===== config.mk =====
export PLATFORM = asap7
export DESIGN_NAME = dense_result_collector_flat
export DESIGN_NICKNAME = d
export VERILOG_FILES = /design/src/rtl/dense_result_collector_pkg.sv /design/src/rtl/dense_result_collector_if.sv /design/src/rtl/dense_result_collector_sync_fifo.sv /design/src/rtl/dense_result_collector.sv /design/src/flat_wrapper.sv
export SDC_FILE = /design/constraint.sdc
export NUM_CORES = 2
export LEC_CHECK = 0
export BUFFER_PORTS_ARGS = -buffer_cell BUFx2_ASAP7_75t_R
export CAP_MARGIN = 30
export CORE_MARGIN = 1.5
export CORE_UTILIZATION = 45
export CORNER = WC
export CTS_CLUSTER_SIZE = 25
export DETAILED_ROUTE_END_ITERATION = 8
export GPL_TIMING_DRIVEN = 0
export SLEW_MARGIN = 5
export SYNTH_ARGS = -nofsm -noshare
export SYNTH_HDL_FRONTEND = slang
export SYNTH_SLANG_ARGS = --single-unit

===== constraint.sdc =====
# times in ps, capacitances in fF
create_clock -name clk -period 1005 [get_ports clk]
set_clock_uncertainty 10 [all_clocks]
set_input_delay 50.25 -clock clk [delete_from_list [all_inputs] [get_ports clk]]
set_output_delay 50.25 -clock clk [all_outputs]
set_load 5 [all_outputs]

===== src/rtl/dense_result_collector_pkg.sv =====
// Shared types for the dense-dense multiplier result path: default sizes,
// collector state encoding and the element-pair record.
package dense_pkg;
  localparam int DEF_N  = 560;
  localparam int DEF_DW = 64;

  typedef enum logic {
    RUN  = 1'b0,
    DONE = 1'b1
  } state_t;

  typedef struct packed {
    logic [DEF_DW-1:0] data0;
    logic [DEF_DW-1:0] data1;
  } pair_t;
endpackage


===== src/rtl/dense_result_collector_if.sv =====
// Result-stream bundle between multiplier, collector and consumer.
// Optional row_sum signal is present when RESULT_ROWSUM_EN is defined.
interface dense_result_collector_if
  import dense_pkg::*;
#(
    parameter int N  = DEF_N,
    parameter int DW = DEF_DW
);
    localparam int RW = $clog2(N);

    logic          in_valid;
    logic [DW-1:0] in_data0;
    logic [DW-1:0] in_data1;
    logic          out_valid;
    logic          out_ready;
    logic [DW-1:0] out_data0;
    logic [DW-1:0] out_data1;
    logic [RW-1:0] out_row;
    logic [RW-1:0] out_col;
    logic          row_done;
    logic          mat_done;
    logic          overflow;
`ifdef RESULT_ROWSUM_EN
    logic [DW+RW-1:0] row_sum;
`endif

    // Handshake: a pair transfers on a rising edge where out_valid and
    // out_ready are both 1; while out_valid=1 the head (data, row, col) is
    // held stable and out_valid only falls after a transfer. in_valid has
    // no ready: the producer never stalls.
    modport slave (
        input  in_valid, in_data0, in_data1, out_ready,
        output out_valid, out_data0, out_data1, out_row, out_col,
        output row_done, mat_done,
`ifdef RESULT_ROWSUM_EN
        output overflow, output row_sum
`else
        output overflow
`endif
    );

    modport master (
        output in_valid, in_data0, in_data1, out_ready,
        input  out_valid, out_data0, out_data1, out_row, out_col,
        input  row_done, mat_done,
`ifdef RESULT_ROWSUM_EN
        input  overflow, input row_sum
`else
        input  overflow
`endif
    );
endinterface


===== src/rtl/dense_result_collector_sync_fifo.sv =====
// Single-clock FIFO with wrap-around pointers and an occupancy count.
// Head is read straight from storage so a pushed entry is visible after one edge.
module sync_fifo #(
    parameter int WIDTH = 128,
    parameter int DEPTH = 16
) (
    input  logic                   clk,
    input  logic                   rst,
    input  logic                   push,
    input  logic                   pop,
    input  logic [WIDTH-1:0]       wdata,
    output logic [WIDTH-1:0]       rdata,
    output logic                   full,
    output logic                   empty,
    output logic [$clog2(DEPTH):0] count
);
    localparam int AW = $clog2(DEPTH);

    logic [WIDTH-1:0] mem [DEPTH];
    logic [AW-1:0]    wr_ptr;
    logic [AW-1:0]    rd_ptr;
    logic             do_push;
    logic             do_pop;

    assign empty   = (count == '0);
    assign full    = (count == (AW+1)'(DEPTH));
    assign do_pop  = pop & ~empty;
    // A pop frees the slot the full-case push writes into (wr_ptr == rd_ptr).
    assign do_push = push & (~full | do_pop);

    always_ff @(posedge clk) begin
        if (rst) begin
            wr_ptr <= '0;
            rd_ptr <= '0;
            count  <= '0;
        end else begin
            if (do_push) wr_ptr <= wr_ptr + AW'(1);
            if (do_pop)  rd_ptr <= rd_ptr + AW'(1);
            case ({do_push, do_pop})
                2'b10:   count <= count + 1'b1;
                2'b01:   count <= count - 1'b1;
                default: count <= count;
            endcase
        end
    end

    always_ff @(posedge clk) begin
        if (do_push) mem[wr_ptr] <= wdata;
    end

    assign rdata = empty ? '0 : mem[rd_ptr];
endmodule


===== src/rtl/dense_result_collector.sv =====
// Buffers the multiplier's two-element result stream, tags each pair with its
// matrix position and hands it to a consumer. Optional row sum: RESULT_ROWSUM_EN.
module dense_result_collector
  import dense_pkg::*;
#(
    parameter int N     = DEF_N,
    parameter int DW    = DEF_DW,
    parameter int DEPTH = 16
) (
    input  logic                    clk,
    input  logic                    rst,
    dense_result_collector_if.slave bus,
    output state_t                  dbg_state,
    output logic [$clog2(DEPTH):0]  dbg_count
);
    localparam int            RW       = $clog2(N);
    localparam logic [RW-1:0] LAST_COL = RW'(N - 2);
    localparam logic [RW-1:0] LAST_ROW = RW'(N - 1);

    state_t          state_q;
    state_t          state_d;
    logic [RW-1:0]   row_q;
    logic [RW-1:0]   col_q;
    logic            row_done_q;
    logic            mat_done_q;
    logic            overflow_q;
    logic            fifo_full;
    logic            fifo_empty;
    logic            push;
    logic            pop;
    logic            last_col;
    logic            last_row;
    logic [2*DW-1:0] head;

    assign pop      = ~fifo_empty & bus.out_ready;
    assign push     = (state_q == RUN) & bus.in_valid & (~fifo_full | pop);
    assign last_col = (col_q == LAST_COL);
    assign last_row = (row_q == LAST_ROW);

    sync_fifo #(
        .WIDTH (2*DW),
        .DEPTH (DEPTH)
    ) u_fifo (
        .clk   (clk),
        .rst   (rst),
        .push  (push),
        .pop   (pop),
        .wdata ({bus.in_data0, bus.in_data1}),
        .rdata (head),
        .full  (fifo_full),
        .empty (fifo_empty),
        .count (dbg_count)
    );

    always_comb begin
        state_d = state_q;
        if (state_q == RUN && pop && last_col && last_row) state_d = DONE;
    end

    always_ff @(posedge clk) begin
        if (rst) state_q <= RUN;
        else     state_q <= state_d;
    end

    // Position advances in pop order, so it always names the current head.
    always_ff @(posedge clk) begin
        if (rst) begin
            row_q      <= '0;
            col_q      <= '0;
            row_done_q <= 1'b0;
            mat_done_q <= 1'b0;
            overflow_q <= 1'b0;
        end else begin
            row_done_q <= 1'b0;
            if (pop) begin
                if (last_col) begin
                    col_q      <= '0;
                    row_done_q <= 1'b1;
                    row_q      <= last_row ? '0 : row_q + RW'(1);
                    if (last_row) mat_done_q <= 1'b1;
                end else begin
                    col_q <= col_q + RW'(2);
                end
            end
            if (bus.in_valid && !push) overflow_q <= 1'b1;
        end
    end

`ifdef RESULT_ROWSUM_EN
    localparam int SW = DW + RW;

    logic [SW-1:0] sum_q;
    logic [SW-1:0] sum_base;

    // The finished row total is shown during the row_done cycle; a pop in that
    // same cycle already starts the next row from zero.
    assign sum_base = row_done_q ? '0 : sum_q;

    always_ff @(posedge clk) begin
        if (rst) begin
            sum_q <= '0;
        end else if (pop) begin
            sum_q <= sum_base + SW'(head[2*DW-1:DW]) + SW'(head[DW-1:0]);
        end else if (row_done_q) begin
            sum_q <= '0;
        end
    end

    assign bus.row_sum = sum_q;
`endif

    assign bus.out_valid = ~fifo_empty;
    assign bus.out_data0 = head[2*DW-1:DW];
    assign bus.out_data1 = head[DW-1:0];
    assign bus.out_row   = row_q;
    assign bus.out_col   = col_q;
    assign bus.row_done  = row_done_q;
    assign bus.mat_done  = mat_done_q;
    assign bus.overflow  = overflow_q;
    assign dbg_state     = state_q;
endmodule


===== src/flat_wrapper.sv =====
// flat-port wrapper written by rule: the top's interface ports become plain ports
module dense_result_collector_flat import dense_pkg::*;
#(
    parameter int N     = DEF_N,
    parameter int DW    = DEF_DW,
    parameter int DEPTH = 16
)
  (clk, rst, dbg_state, dbg_count, bus_in_valid, bus_in_data0, bus_in_data1, bus_out_ready, bus_out_valid, bus_out_data0, bus_out_data1, bus_out_row, bus_out_col, bus_row_done, bus_mat_done, bus_overflow);
  dense_result_collector_if #(.N(N), .DW(DW)) bus_i ();
  input  logic clk;
  input  logic rst;
  output state_t dbg_state;
  output logic [$clog2(DEPTH):0] dbg_count;
  input wire logic [$bits(bus_i.in_valid)-1:0] bus_in_valid;
  input wire logic [$bits(bus_i.in_data0)-1:0] bus_in_data0;
  input wire logic [$bits(bus_i.in_data1)-1:0] bus_in_data1;
  input wire logic [$bits(bus_i.out_ready)-1:0] bus_out_ready;
  output wire logic [$bits(bus_i.out_valid)-1:0] bus_out_valid;
  output wire logic [$bits(bus_i.out_data0)-1:0] bus_out_data0;
  output wire logic [$bits(bus_i.out_data1)-1:0] bus_out_data1;
  output wire logic [$bits(bus_i.out_row)-1:0] bus_out_row;
  output wire logic [$bits(bus_i.out_col)-1:0] bus_out_col;
  output wire logic [$bits(bus_i.row_done)-1:0] bus_row_done;
  output wire logic [$bits(bus_i.mat_done)-1:0] bus_mat_done;
  output wire logic [$bits(bus_i.overflow)-1:0] bus_overflow;
  assign bus_i.in_valid = bus_in_valid;
  assign bus_i.in_data0 = bus_in_data0;
  assign bus_i.in_data1 = bus_in_data1;
  assign bus_i.out_ready = bus_out_ready;
  assign bus_out_valid = bus_i.out_valid;
  assign bus_out_data0 = bus_i.out_data0;
  assign bus_out_data1 = bus_i.out_data1;
  assign bus_out_row = bus_i.out_row;
  assign bus_out_col = bus_i.out_col;
  assign bus_row_done = bus_i.row_done;
  assign bus_mat_done = bus_i.mat_done;
  assign bus_overflow = bus_i.overflow;
  dense_result_collector #(.N(N), .DW(DW), .DEPTH(DEPTH)) u_core (.clk(clk), .rst(rst), .bus(bus_i), .dbg_state(dbg_state), .dbg_count(dbg_count));
endmodule

Word level (Yosys, flattened, before mapping). Memory sizes are Yosys's and may differ from the RTL's. A register that Yosys moved wholly into a read port is not among the register bits. Index checks and enable logic that the tools add are counted.

Bits in writable memories: 2048. Logic and storage cells: 51. Memories kept: 1. Register bits: 37.

Add/subtract/negate cells: 6. Bitwise gates (word level): 11. Eq/ne operators: 5. Multiplexer cells: 9. Reduce and logical (&&, ||, !) cells: 10.

Memory list: u_core.u_fifo.mem (depth 16, bits a word 128, rd ports 1, clocked after Yosys merged registers in 1, wr ports 1, line dense_result_collector_sync_fifo.sv:19) `logic [WIDTH-1:0] mem [DEPTH];`.

Operators with widths (count): 128-bit two-way mux (1); 10-bit == test, second input constant (2); 10-bit two-way mux (2); 10-bit by 1-bit adder with 10-bit output, second input constant (1); 10-bit by 2-bit adder with 10-bit output, second input constant (1); 5-bit case mux with 2 select lines (1); 4-bit by 1-bit adder with 4-bit output, second input constant (2); 4-bit two-way mux (2); 5-bit by 1-bit adder with 5-bit output, second input constant (1); 1-bit bitwise AND (5); 5-bit == test, second input constant (1); 5-bit zero test (1); 5-bit by 1-bit subtractor with 5-bit output, second input constant (1); 1-bit logical AND (4); 1-bit inverter (4); 1-bit two-way mux (3); 3-bit AND reduction (1); 2-bit by 1-bit == test with 1-bit output, second input constant (1); 2-bit == test, second input constant (1); 1-bit OR (2); 2-bit AND reduction (1); 2-bit nonzero test (1); 2-bit OR reduction (1); 1-bit zero test (1).

Logic depth before layout (Yosys ltp).
Depth in word-level cells: 8. Mapped depth: 11. Mapped depth without buffers: 10.

Modules after synthesis. Synthesis repeated with hierarchy kept, for this count alone.

Cell total of the unflattened synthesis: 11011. Area total of the unflattened synthesis: 1406.883 um^2.

Modules (own cells, without submodules): sync_fifo (instances 1, cells each 10882, seq. area each 602.154 um^2, area each 1390.451 um^2); dense_result_collector (instances 1, cells each 129, seq. area each 6.707 um^2, area each 16.432 um^2).

Least setup slack after synthesis. OpenSTA, ideal clock, no wires.

Kind: register -> register. Start: reg u_core.u_fifo.count[2]. End: reg u_core.u_fifo.count[3]. Buffers on the path: 0. Data required time: 965.1 ps. Path slack: 431.9 ps. Period minus slack after synthesis: 573.1 ps. Data arrival time: 533.2 ps. Stages on the path, launching flop included: 11. Cell sequence: DFFHQNx1 -> AND5x2 -> NOR2x1 -> AND2x2 -> FAx1 -> INVx1 -> FAx1 -> INVx1 -> OA211x2 -> OR3x1 -> AOI21x1.

Word-level cells in the longest chain between the ends: 8.

Ends and longest elaborated chain: from (decl) (line dense_result_collector_sync_fifo.sv:15) `output logic [$clog2(DEPTH):0] count`; from (signal assigned) (line dense_result_collector_sync_fifo.sv:40) `2'b10: count <= count + 1'b1;`; from (signal assigned) (line dense_result_collector_sync_fifo.sv:41) `2'b01: count <= count - 1'b1;`; from (signal assigned) (line dense_result_collector_sync_fifo.sv:42) `default: count <= count;`; 5-bit zero test (line dense_result_collector_sync_fifo.sv:25) `assign empty = (count == '0);`; 1-bit inverter (line dense_result_collector_sync_fifo.sv:27, dense_result_collector.sv:35); 1-bit bitwise AND (line dense_result_collector.sv:35) `assign pop = ~fifo_empty & bus.out_ready;`; 1-bit OR or 1-bit bitwise AND (tied branches) (line dense_result_collector.sv:36, dense_result_collector_sync_fifo.sv:27); 1-bit bitwise AND or 1-bit OR (tied branches) (line dense_result_collector.sv:36, dense_result_collector_sync_fifo.sv:29); 1-bit bitwise AND (line dense_result_collector_sync_fifo.sv:29) `assign do_push = push & (~full | do_pop);`; 2-bit by 1-bit == test with 1-bit output or 2-bit == test (tied branches) (line dense_result_collector_sync_fifo.sv:39) `case ({do_push, do_pop})`; 5-bit case mux with 2 select lines or 2-bit nonzero test (tied branches).

Several ways; a longest one is shown, not always the timed one. A chain may end at the register's enable or synchronous reset.

==> flow_summary.ini <==
[global_route]
grt_pass1_vias = 93006
grt_max_degree = 23
track_usage_pct = 16.7
grt-ovfl-total = 0
grt_pass1_wl_um = 66600

[placed_design]
gp_congestion = 0.626
dp.final_hpwl_um = 35100
dp.cells = 11779
dpl-instance-area_um2 = 1440
port_buffers = 287
dp_slack_ps = 69.3

[sta]
final_max_slew_viol_count = 0
max_freq_ghz = 1.01
hold_violations = 0
hold_ws_ps = 20.8
finalCritPeriodShare_pct = 98.1
period_needed_ps = 985
rsz0062_at_grt = no
worst_pin_slew_ps = 243
finalSetupViolations = 0
fin_ws_ps = 19.5
tns_ps = 0
max_slew_margin_pct = 24.0

[setup_path]
crit_path_start_kind = flip-flop
crit_path_frequent_cell = BUFx2
critical-path-slowest-cell = BUFx3
critical_path.max_stage_delay_ps = 99
cp.required_ps = 945
arrival_ps = 925
rr_startpoint = u_core.u_fifo.count[2]
crit_path_end_kind = output port
reg2regPathDepth = 8
critPathKind = flip-flop to output port
crit_buf_inv = 6
crit_family = buffers and inverters
path_cells = BUFx2 -> BUFx4f -> BUFx2 -> BUFx3 -> BUFx2 -> OAI21x1 -> AO33x2 -> BUFx2
critPathMaxFanout = 10
crit_cells = 8

[pwr]
p_per_area_nw_per_um2 = 4840
cellLeakagePower_nw = 21200
ir_worst_vdd_mv = 2.27

[floorplanning]
start_util_pct = 45.3
die_h_um = 58.7
fp-row-count = 205
core_area_um2 = 3080
die_width_um = 58.7
io_pins = 290
die_area_um2 = 3450

[cts]
h-tree-depth = 3
clock_path_buffers = 4
cts_buffers = 124
root_buffer = BUFx16f
clkSlewWorstSetupHoldPaths_ps = 23
cts_sinks = 2088
clk_latency_ps = 178
cts_tree = done

[final_layout]
final_cell_mix = AO21x1 (2679), DFFHQNx1 (2088), BUFx2 (1843)
antennaDiodeCount = 0
syn2layout_area_growth_pct = 11.4
fillerInstances = 15979
drive_gt1_share_pct = 33.5
finalNonFillerCells = 12732
mostFrequentLayoutCell = AO21x1
nets = 12151
ff_latch_area_um2 = 609
final_area_um2 = 1560
multi_input_area_um2 = 682

[yosys]
synth_adder_area_share_pct = 0.0292
yosysWarnings = 1
synth-xor-area-share_pct = 0.161
synthDistinctLibCells = 33
synth_compound_area_share_pct = 28.2
synth_comb_area_leader = compound AO/OA/AOI/OAI gates
post_synth_inst_count = 10873
syn_avg_cell_area_um2 = 0.128
synth_nets = 11007
ys_seq_area_share_pct = 43.6
synthSimpleGateAreaFrac_pct = 20.4
synth-seq-cells = 2088
syn_area_um2 = 1400

[min_path]
hold_depth = 6
hold_path.startpoint = bus_in_data1[19]
min_path_type = input port to flip-flop

[detailed_routing]
wl_per_cell_um = 3.91
postRouteAntennaNets = 0
routed_via_density = 8.62
drc_errors = 0
drt_iter0_markers = 2121
firstDrtPassIters = 6
wl_m2_um = 18100
drt_wl_total_um = 49800
wl_m3_um = 23700
route.m4.wl_um = 6290
top_layer = M7
vias = 109689

[flow_run]
maxCapViolations = 0

[outcome]
status = finished clean
repair_timing:
item | in CTS | in global routing
hold buffers | 730 | 0
endpoints found under the hold margin | 2079 | 0
setup buffers | 0 | 0
endpoints found under the setup margin | 125 | 0
resized for setup | 14 | 0
cell type report:
class,instances,area share [%]
multi-input cells,7376,43.8
tie cells,1,0.00281
well taps,617,1.16
clock inverters,17,0.125
flip-flops and latches,2088,39.1
plain buffers,1100,5.91
inverters,307,0.864
repair buffers,1019,4.79
clock buffers,207,4.18
synth_stat cells, drive strengths merged:
cell / number / area share, %
AO21: 2679 / 17
DFFHQN: 2088 / 44
NOR2: 1804 / 11
BUF: 1101 / 6.6
AND2: 779 / 4.9
OA21: 642 / 4.7
NAND2: 472 / 3.0
OAI21: 450 / 3.8
INV: 307 / 0.96
OA211: 209 / 1.7
OR3: 80 / 0.50
AND3: 78 / 0.49
AO32: 68 / 0.57
AO33: 60 / 0.63
AND4: 13 / 0.096
XNOR2: 13 / 0.15
OR5: 6 / 0.050
AOI21: 5 / 0.042
OR4: 5 / 0.037
OR2: 4 / 0.025
AND5: 3 / 0.050
FA: 2 / 0.029
NAND3: 2 / 0.023
NOR3: 1 / 0.011
TIELO: 1 / 0.0031
XOR2: 1 / 0.011
final timing paths:
check | end | slack, ps
worst max-delay path | bus_out_data1[26] | 20
worst min-delay path | u_core.u_fifo.mem[14][19] | 21
worst max register to register | u_core.u_fifo.mem[9][19] | 329
worst min register to register | u_core.dbg_state | 86
kinds of logic (layout without fill, tap and decap cells):
| kind of cell | Yosys count | after routing |
|---|---|---|
| and+or+nand+nor | 3247 | 3247 |
| xor gates and xnor gates | 14 | 14 |
| other | 1 | 1 |
| adders and majority gates | 2 | 2 |
| AOI/OAI and AO/OA | 4113 | 4113 |
| buffers and inverters | 1408 | 2650 |
| DFF | 2088 | 2088 |
where the power goes:
group | total, mW | internal, mW | switching, mW
logic | 2.90 | 1.28 | 1.60
registers | 2.79 | 2.55 | 0.230
clock network | 1.84 | 1.13 | 0.710
worst min-delay path: stages:
cell and delay, ps:
BUFx2 23, BUFx2 26, BUFx2 26, BUFx2 28
BUFx2 40, AO21x1 37
routing by layer:
layer	track usage, %	up-vias
M7	0.0705	-
M6	0.138	6
M5	3.49	32
M4	5.81	826
M3	34.2	8226
M2	37.6	62148
M1	-	38451
per-stage QoR:
stage | util, % | total power [mW]
global placement | 46.6 | 5.65
floorplan | - | 4.93
CTS | 50.5 | 7.48
global route | 50.5 | 7.67
detailed placement | 46.6 | 5.66
finish | 50.5 | 7.52
flip-flops by register name, summed over array words and instances (netlist names), named ones only:
signal / count
u_core.bus.overflow: 1
u_core.u_fifo.count: 5
u_core.bus.out_col: 9
u_core.u_fifo.wr_ptr: 4
u_core.bus.out_row: 10
u_core.u_fifo.rd_ptr: 4
u_core.bus.mat_done: 1
u_core.bus.row_done: 1
u_core.u_fifo.mem: 2048
u_core.dbg_state: 1
No activity file was read; power rests on OpenSTA's default activity.
